## src/rtl/sr_cell_sequencer.sv

```systemverilog
// sr_cell_sequencer
//   Shares one NAND basic cell (active-low s/r) between a set requester and a
//   clear requester. Each write drives exactly one of s_n/r_n low for
//   PULSE_CYCLES, then holds both high for GAP_CYCLES, then checks the cell's
//   Q1 feedback and strobes the matching ack for one cycle.
//
// Ports:
//   clk        system clock, rising edge
//   rst_n      synchronous active-low reset
//   set_req    level request to set the cell (held until set_ack)
//   clr_req    level request to clear the cell (held until clr_ack)
//   q_fb       Q1 feedback from the cell
//   s_n, r_n   active-low pulses to the cell; never both low
//   set_ack    one-cycle completion strobe for a set write
//   clr_ack    one-cycle completion strobe for a clear write
//   busy       high whenever the sequencer is not idle
//   err        sticky feedback-mismatch flag, cleared only by reset
//   last_grant 0 = last write was set, 1 = last write was clear
module sr_cell_sequencer #(
    parameter int PULSE_CYCLES = 4,
    parameter int GAP_CYCLES   = 2,
    parameter int CNT_W        = 8
) (
    input  logic clk,
    input  logic rst_n,
    input  logic set_req,
    input  logic clr_req,
    input  logic q_fb,
    output logic s_n,
    output logic r_n,
    output logic set_ack,
    output logic clr_ack,
    output logic busy,
    output logic err,
    output logic last_grant
);

    localparam logic [1:0] IDLE  = 2'd0;
    localparam logic [1:0] PULSE = 2'd1;
    localparam logic [1:0] GAP   = 2'd2;
    localparam logic [1:0] DONE  = 2'd3;

    // Counters run down to zero, so load one less than the cycle count.
    localparam logic [CNT_W-1:0] PULSE_LOAD = CNT_W'(PULSE_CYCLES - 1);
    localparam logic [CNT_W-1:0] GAP_LOAD   = CNT_W'(GAP_CYCLES - 1);

    logic [1:0]       r_state;
    logic [CNT_W-1:0] r_cnt;
    logic             r_grant_clr;   // type of the write in flight
    logic             r_s_n;
    logic             r_r_n;
    logic             r_set_ack;
    logic             r_clr_ack;
    logic             r_busy;
    logic             r_err;
    logic             r_last_grant;

    logic w_grant_any;
    logic w_grant_clr;

    // With both requests pending, the type not granted last time wins.
    assign w_grant_any = set_req | clr_req;
    assign w_grant_clr = clr_req & (~set_req | ~r_last_grant);

    always_ff @(posedge clk) begin
        if (!rst_n) begin
            r_state      <= IDLE;
            r_cnt        <= '0;
            r_grant_clr  <= 1'b0;
            r_s_n        <= 1'b1;
            r_r_n        <= 1'b1;
            r_set_ack    <= 1'b0;
            r_clr_ack    <= 1'b0;
            r_busy       <= 1'b0;
            r_err        <= 1'b0;
            r_last_grant <= 1'b1;
        end else begin
            r_set_ack <= 1'b0;
            r_clr_ack <= 1'b0;
            case (r_state)
                IDLE: begin
                    if (w_grant_any) begin
                        r_state      <= PULSE;
                        r_busy       <= 1'b1;
                        r_grant_clr  <= w_grant_clr;
                        r_last_grant <= w_grant_clr;
                        r_s_n        <= w_grant_clr;
                        r_r_n        <= ~w_grant_clr;
                        r_cnt        <= PULSE_LOAD;
                    end
                end
                PULSE: begin
                    if (r_cnt == '0) begin
                        r_state <= GAP;
                        r_s_n   <= 1'b1;
                        r_r_n   <= 1'b1;
                        r_cnt   <= GAP_LOAD;
                    end else begin
                        r_cnt <= r_cnt - 1'b1;
                    end
                end
                GAP: begin
                    if (r_cnt == '0) begin
                        r_state   <= DONE;
                        r_set_ack <= ~r_grant_clr;
                        r_clr_ack <= r_grant_clr;
                        // A set must leave Q1=1, a clear Q1=0.
                        if (q_fb != ~r_grant_clr)
                            r_err <= 1'b1;
                    end else begin
                        r_cnt <= r_cnt - 1'b1;
                    end
                end
                DONE: begin
                    r_state <= IDLE;
                    r_busy  <= 1'b0;
                end
                default: begin
                    r_state <= IDLE;
                    r_s_n   <= 1'b1;
                    r_r_n   <= 1'b1;
                    r_busy  <= 1'b0;
                end
            endcase
        end
    end

    assign s_n        = r_s_n;
    assign r_n        = r_r_n;
    assign set_ack    = r_set_ack;
    assign clr_ack    = r_clr_ack;
    assign busy       = r_busy;
    assign err        = r_err;
    assign last_grant = r_last_grant;

endmodule

```

## config.mk

```make
export PLATFORM = ihp-sg13g2
export DESIGN_NAME = sr_cell_sequencer
export DESIGN_NICKNAME = d
export VERILOG_FILES = /design/src/rtl/sr_cell_sequencer.sv
export SDC_FILE = /design/constraint.sdc
export NUM_CORES = 1
export LEC_CHECK = 0
export BUFFER_PORTS_ARGS = -buffer_cell sg13g2_buf_4
export CAP_MARGIN = 15
export CORE_ASPECT_RATIO = 1.1
export CORE_MARGIN = 24
export CORE_UTILIZATION = 39
export CTS_BUF_LIST = sg13g2_buf_8
export DETAILED_ROUTE_END_ITERATION = 7
export SYNTH_ARGS = -nofsm -noshare
export SYNTH_HDL_FRONTEND = slang
export SYNTH_SLANG_ARGS = --single-unit
```

## constraint.sdc

```tcl
create_clock -name clk -period 1.5 [get_ports clk]
set_input_delay 0.3 -clock clk [delete_from_list [all_inputs] [get_ports clk]]
set_output_delay 0.3 -clock clk [all_outputs]
set_load 0.01 [all_outputs]
```

==> results.cfg, run 1 <==
[yosys]
synth_most_common_cell = dfrbpq_1
yosysTopAreaCellShare = 0.502
netlist-cell-type-count = 29
synth_mux_area_frac = 0.0103
synth_common_cells = dfrbpq_1, o21ai_1, a21oi_1
synth_comb_area_leader = simple AND/OR/NAND/NOR gates
syn_avg_cell_area_um2 = 15.7
yosysTopAreaCell = dfrbpq_1
yosys_most_used_dff = dfrbpq_1
synth_compound_area_frac = 0.160
ys_seq_area_frac = 0.502
synth-xor-area-share = 0.0248
yosysWarnings = 1
ys_seq_elements = 18
synth-simple-area-share = 0.262
netlist_area_um2 = 1760
synthTopCellsByArea = dfrbpq_1, o21ai_1, a21oi_1
synthCells = 112

[drt]
antenna_left = 0
wirelength_mm = 3.19
drc = 0
dr.pass1.iters = 4
vias = 840
wl_per_cell_um = 21.7
routed_via_density = 5.71
drtIter0Drc = 46

[clocking]
cts_tree = done
clock_latency_ns = 0.14
holdBufCountCts = 0
clkTransAtPathRegs_ns = 0.03
cts_root_buffer = buf_8
clk_path_buf_depth = 2
cts.sinks = 18
post-cts-setup-buffers = 0
htreeDepth = 2
cts-buffers-inserted = 5
ctsResizeCount = 0

[sta]
setup_violations = 0
clock_skew_ns = 0.00306
fin_ws_ns = 0.327
slew_headroom = 0.886
layout_min_cycle_time_ns = 1.17
drv_fanout = 0
finalSetupTns_ns = 0
final_hold_viol_count = 0
worstMarginPinSlew_ns = 0.287
period_share = 0.782
rsz0062_at_grt = false
clock.fmax_mhz = 852
maxSlewViolCount = 0

[global_routing]
grt_max_degree = 9
track_usage = 0.0368
antenna_found_initial = 0
gr-total-overflow = 0
grt_pass1_vias = 825
grt_pass1_wl_mm = 5.10

[placed_design]
portBuffers = 11
gp_congestion = 0.480
place.detailed.hpwl_mm = 2.41
dp_slack_ns = 0.362
dp_cells = 140

[power]
peakVddDrop_mv = 5.53
powerDensity_nw_per_um2 = 726
leakagePower_nw = 132

[worst_setup_path]
r2r_end = r_cnt[0]
critical_path_class = reg2reg
crit_arrival_ns = 1.20
crit_fanout = 5
critPathCaptureType = flip-flop
r2r-start = r_cnt[4]
cp.required_ns = 1.52
reg2reg_depth = 4
reg2reg_slack_ns = 0.33
setup.worst_path.start_class = flip-flop

[floorplan]
pin_count = 12
core_um2 = 4100
initial_core_util = 0.429
die_w_um = 112
nWellTaps = 0
die-area_um2 = 13300
die_y_um = 118
core.rowCount = 17

[job]
drv_cap = 0

[min_path]
hp-start = err
hold_path.class = reg2reg
hold_depth = 2
min_to = err

[finish]
diodes = 0
area_delta_synth_final_pct = 23.0
nFillCells = 238
drive_gt1_frac = 0.136
nets = 152
instances_no_fill = 147

[outcome]
status = complete, no violations
==> placed cells by master, fill, tap and decap left out, drive strengths merged <==
master	instances
buf	20
dfrbpq	18
tiehi	18
o21ai	15
a21oi	13
nor2	9
inv	7
nor3	7
nand2	7
nand2b	5
nor2b	4
or2	4
and2	3
nor4	3
xor2	2
nand4	2
nand3	2
or4	2
and3	1
xnor2	1
a221oi	1
and4	1
a21o	1
mux2	1
==> how the worst max path moves through the flow <==
stage,startpoint,endpoint,slack [ns],cells past startpoint
floorplan,r_cnt[0],r_cnt[0],0.44,5
global placement,r_cnt[4],r_cnt[0],0.41,4
detailed placement,r_cnt[4],r_cnt[0],0.36,4
CTS,r_cnt[4],r_cnt[0],0.34,4
global route,r_cnt[0],r_cnt[0],0.26,4
finish,r_cnt[4],r_cnt[0],0.33,4
==> stage by stage <==
stage / utilization / area [µm²] / power (mW) / hold slack, ns
3_5_place_dp: 0.496 / 2030 / 1.18 / 0.282
6_report: 0.527 / 2160 / 1.57 / 0.283
4_1_cts: 0.527 / 2160 / 1.58 / 0.289
3_3_place_gp: 0.496 / 2030 / 1.17 / 0.277
2_1_floorplan: - / 1880 / 1.08 / 0.268
5_1_grt: 0.527 / 2160 / 1.65 / 0.327
==> report_power, final <==
| group | internal (mW) | switching [mW] | total [mW] |
|---|---|---|---|
| sequential | 0.742 | 0.0457 | 0.788 |
| clock | 0.249 | 0.137 | 0.386 |
| combinational | 0.170 | 0.226 | 0.396 |
==> critical path: stages (launching register included) <==
cell and delay [ns]:
dfrbpq_1 0.21, or4_2 0.29, o21ai_1 0.27, and4_1 0.22
a21o_1 0.07
==> final cells by class <==
class,count,area (µm²),share of cell area
Clock buffer,5,118,0.0545
Clock inverter,2,10.9,0.00503
Inverter,5,27.2,0.0126
Multi-Input combinational cell,84,804,0.372
Sequential cell,18,882,0.408
Tie cell,18,131,0.0604
Timing Repair Buffer,15,191,0.0881
==> cell families (layout without fill, tap and decap cells) <==
logic type,count (synthesis),count (layout)
DFF,18,18
xor gates and xnor gates,3,3
AOI/OAI and AO/OA,30,30
and+or+nand+nor,50,50
muxes,1,1
buffers and inverters,9,27
other,1,18
==> layer usage <==
metal,global-route usage,vias up,part of all wire,routed length (µm)
Metal5,0,-,0,0
Metal4,0.000355,0,0.017,53
Metal3,0.0522,18,0.41,1310
Metal2,0.100,364,0.57,1830
Metal1,-,458,-,-
==> flip-flops by register name (all words and copies together), names as in the netlist <==
name,cells
r_grant_clr,1
r_n,1
clr_ack,1
err,1
r_state,2
last_grant,1
r_cnt,8
busy,1
s_n,1
set_ack,1
No activity file was read; power rests on OpenSTA's default activity.
==> run 2, diff against run 1 <==
Clock period 1.5 ns to 1.15 ns, I/O delays scaled along.
==> results.cfg, run 2 (same netlist as run 1, synthesis figures left out) <==
[finish]
mostFrequentLayoutCells = dfrbpq_1, tiehi, o21ai_1
final_core_util = 0.544
largest_register = r_cnt
top_regs = r_cnt x8, r_state x2
largest_reg_flops = 8
drive_gt1_frac = 0.150
nFillCells = 234
area_delta_synth_final_pct = 26.8
nets = 158
diodes = 0

[worst_setup_path]
path_buf_inv = 1
cp_slowest_cell = or4_1
r2r-start = r_cnt[2]
crit_start = r_cnt[2]
crit_family = simple AND/OR/NAND/NOR gates
crit_fanout = 7
critical_path_class = reg2reg
setup.worst_path.start_class = flip-flop
critPathCaptureType = flip-flop
crit_arrival_ns = 1.11
cp.required_ns = 1.16
max_stage_delay_ns = 0.25
cp_cell_sequence = or4_1 -> buf_2 -> nor4_1 -> o21ai_1 -> a21oi_1

[global_routing]
use_metal4 = 0
track_usage = 0.0363
busiest_layer = Metal2
gr-total-overflow = 0
grt_pass1_wl_mm = 5.22
metal3_usage = 0.0590
metal2_usage = 0.0892
antenna_found_initial = 0
grt_max_degree = 9
grt_pass1_vias = 881

[outcome]
status = complete, no violations

[drt]
drc = 0
antenna_left = 0
drtIter0Drc = 54
dr.pass1.iters = 4
vias = 878
wl_per_cell_um = 20.0
routed_via_density = 5.74
wirelength_mm = 3.07

[floorplan]
die-area_um2 = 13300
pin_count = 12
core.rowCount = 17
core_um2 = 4100
initial_core_util = 0.429
nWellTaps = 0
die_w_um = 112
die_y_um = 118

[clocking]
post-cts-setup-buffers = 0
clk_path_buf_depth = 2
ctsResizeCount = 0
clock_latency_ns = 0.14
cts_root_buffer = buf_8
clkTransAtPathRegs_ns = 0.03
cts_tree = done
htreeDepth = 2
cts-buffers-inserted = 5
holdBufCountCts = 0
cts.sinks = 18

[sta]
final_hold_viol_count = 0
worstMarginPinSlew_ns = 0.237
layout_min_cycle_time_ns = 1.10
drv_fanout = 0
clock.fmax_mhz = 912
clock_skew_ns = 0.00315
maxSlewViolCount = 0
slew_headroom = 0.905
period_share = 0.953
finalSetupTns_ns = 0
setup_violations = 0

[job]
drv_cap = 0

[placed_design]
gp_congestion = 0.482
portBuffers = 11
place.detailed.hpwl_mm = 2.44

[power]
powerDensity_nw_per_um2 = 928
power.total_mw = 2.07
leakagePower_nw = 129
peakVddDrop_mv = 6.66

[min_path]
hold_path.class = reg2reg
hp-start = err
[run 2: cell types whose count changed in the layout (fill, tap and decap cells not counted), sizes merged]
| cell | change |
|---|---|
| buf | +6 |
[run 2: metal layers]
layer	wire length (µm)	vias to the layer above
Metal1	-	469
Metal2	1640	389
Metal3	1330	20
Metal4	97	0
Metal5	0	-
[run 2: final timing paths]
check                           endpoint  slack, ns  cells after the start
worst max-delay path            r_cnt[5]       0.05                      5
worst min-delay path                 err       0.29                      2
worst max register to register  r_cnt[5]       0.05                      5
worst min register to register       err       0.29                      2
[run 2: layout make-up]
class / count / area [µm²] / share of cell area
flip-flops and latches: 18 / 882 / 0.395
multi-input cells: 84 / 826 / 0.370
repair buffers: 21 / 236 / 0.106
tie cells: 18 / 131 / 0.0586
clock buffers: 5 / 118 / 0.0529
inverters: 5 / 27.2 / 0.0122
clock inverters: 2 / 10.9 / 0.00488
[run 2: tightest hold or removal path, cell delays in order (launching register included)]
cell and delay (ns):
dfrbpq_1 0.18, a21oi_1 0.05, nor2_1 0.03
[run 2: per-stage QoR]
step                cell area, µm²  hold slack, ns  worst slack (ns)  std cells
detailed placement            2080           0.287            0.0584        146
floorplan                     1880           0.268            0.0926        129
finish                        2230           0.292            0.0541        153
global route                  2230           0.310         -0.000679        153
global placement              2080           0.279            0.0703        146
CTS                           2200           0.293            0.0513        153
[run 2: power by group]
| part | switching (mW) | internal [mW] |
|---|---|---|
| registers | 0.0510 | 0.968 |
| logic | 0.310 | 0.245 |
| clock network | 0.171 | 0.325 |
| total | 0.532 | 1.54 |
==> run 3, diff against run 2 <==
Settings changed: CORE_ASPECT_RATIO 1.1 to not set, CORE_UTILIZATION 39 to 45, PLACE_DENSITY set to 0.65.
==> results.cfg, run 3 (same netlist as run 1, synthesis figures left out) <==
[placed_design]
gp_congestion = 0.478
place.detailed.hpwl_mm = 2.46
dp_cells = 147
portBuffers = 11

[worst_setup_path]
reg2reg_depth = 5
cp.required_ns = 1.17
setup.worst_path.start_class = flip-flop
critPathCaptureType = flip-flop
crit_arrival_ns = 1.10
cp_cell_sequence = or4_2 -> o21ai_1 -> buf_2 -> nand2_2 -> a21o_1
crit_fanout = 5
critical_path_class = reg2reg
max_stage_delay_ns = 0.30
cp_slowest_cell = or4_2

[floorplan]
nWellTaps = 0
die_w_um = 111
pin_count = 12
die-area_um2 = 12200
core_um2 = 3540
core.rowCount = 15
initial_core_util = 0.497
die_y_um = 111

[min_path]
hold_path.class = in2reg
hold_depth = 3

[sta]
period_share = 0.933
worstMarginPinSlew_ns = 0.271
finalSetupTns_ns = 0
rsz0062_at_grt = false
clock_skew_ns = 0.00146
final_hold_viol_count = 0
clock.fmax_mhz = 932
slew_headroom = 0.892
setup_violations = 0
drv_fanout = 0
layout_min_cycle_time_ns = 1.07
maxSlewViolCount = 0

[drt]
drtIter0Drc = 36
antenna_left = 0
routed_via_density = 5.57
wl_per_cell_um = 19.4
dr.pass1.iters = 4
vias = 858
drc = 0
wirelength_mm = 2.99

[finish]
largest_reg_flops = 8
top_regs = r_cnt x8, r_state x2
multi_input_area_um2 = 829
instances_no_fill = 154
diodes = 0
regArea_um2 = 882
area_delta_synth_final_pct = 27.5
nFillCells = 181
drive_gt1_frac = 0.156
largest_register = r_cnt
mostFrequentLayoutCells = dfrbpq_1, tiehi, o21ai_1
nets = 159

[power]
peakVddDrop_mv = 5.49
powerDensity_nw_per_um2 = 919
leakagePower_nw = 93.2

[clocking]
cts.sinks = 18
clkTransAtPathRegs_ns = 0.02
clock_latency_ns = 0.14
cts_tree = done
htreeDepth = 2
cts_root_buffer = buf_8
clk_path_buf_depth = 2
holdBufCountCts = 0
cts-buffers-inserted = 5

[job]
drv_cap = 0

[global_routing]
track_usage = 0.0372
grt_pass1_wl_mm = 5.01
grt_pass1_vias = 884
grt_max_degree = 9
gr-total-overflow = 0
antenna_found_initial = 0

[outcome]
status = complete, no violations
run 3: changes by cell type in the layout (fill, tap and decap cells not counted):
cell and change:
nor2_1 -1, nor2_2 +1, buf_1 +1
run 3: layout make-up:
type,count,share of cell area
clock buffers,5,0.0526
clock inverters,2,0.00486
inverters,5,0.0121
multi-input cells,84,0.370
flip-flops and latches,18,0.394
tie cells,18,0.0583
repair buffers,22,0.109
run 3: per-layer routing:
metal   GRT usage  wire [µm]
Metal5          0          0
Metal4          0         27
Metal3     0.0642       1400
Metal2     0.0872       1560
run 3: through the flow:
stage	hold slack, ns	setup slack, ns	utilization	power [mW]	area, µm²
2_1_floorplan	0.268	0.0926	-	1.41	1880
3_3_place_gp	0.285	0.0710	0.589	1.55	2080
3_5_place_dp	0.281	0.0491	0.589	1.56	2080
4_1_cts	0.282	0.0392	0.625	2.05	2210
5_1_grt	0.305	0.00263	0.633	2.17	2240
6_report	0.283	0.0776	0.633	2.06	2240
run 3: final timing paths:
check | from | end | slack (ns)
worst max register to register | r_cnt[7] | r_cnt[0] | 0.08
worst min register to register | err | err | 0.29
worst max-delay path | r_cnt[7] | r_cnt[0] | 0.08
worst min-delay path | rst_n | r_cnt[1] | 0.28
run 3: critical path: cells and delay by family, from the launching register on:
family,cells,cell delay (ns)
compound gates,2,0.26
simple gates,2,0.38
flops,1,0.19
buf+inv,1,0.13
run 3: where the power goes:
group | internal, mW | switching [mW]
Clock | 0.325 | 0.158
Sequential | 0.968 | 0.0516
Combinational | 0.244 | 0.314
Total | 1.54 | 0.524
run 3: timing repair:
| action | in CTS | in global routing |
|---|---|---|
| hold endpoints to repair | 0 | 0 |
| setup endpoints to repair | 0 | 7 |
| setup buffers | 0 | 0 |
| resized for setup | 0 | 5 |
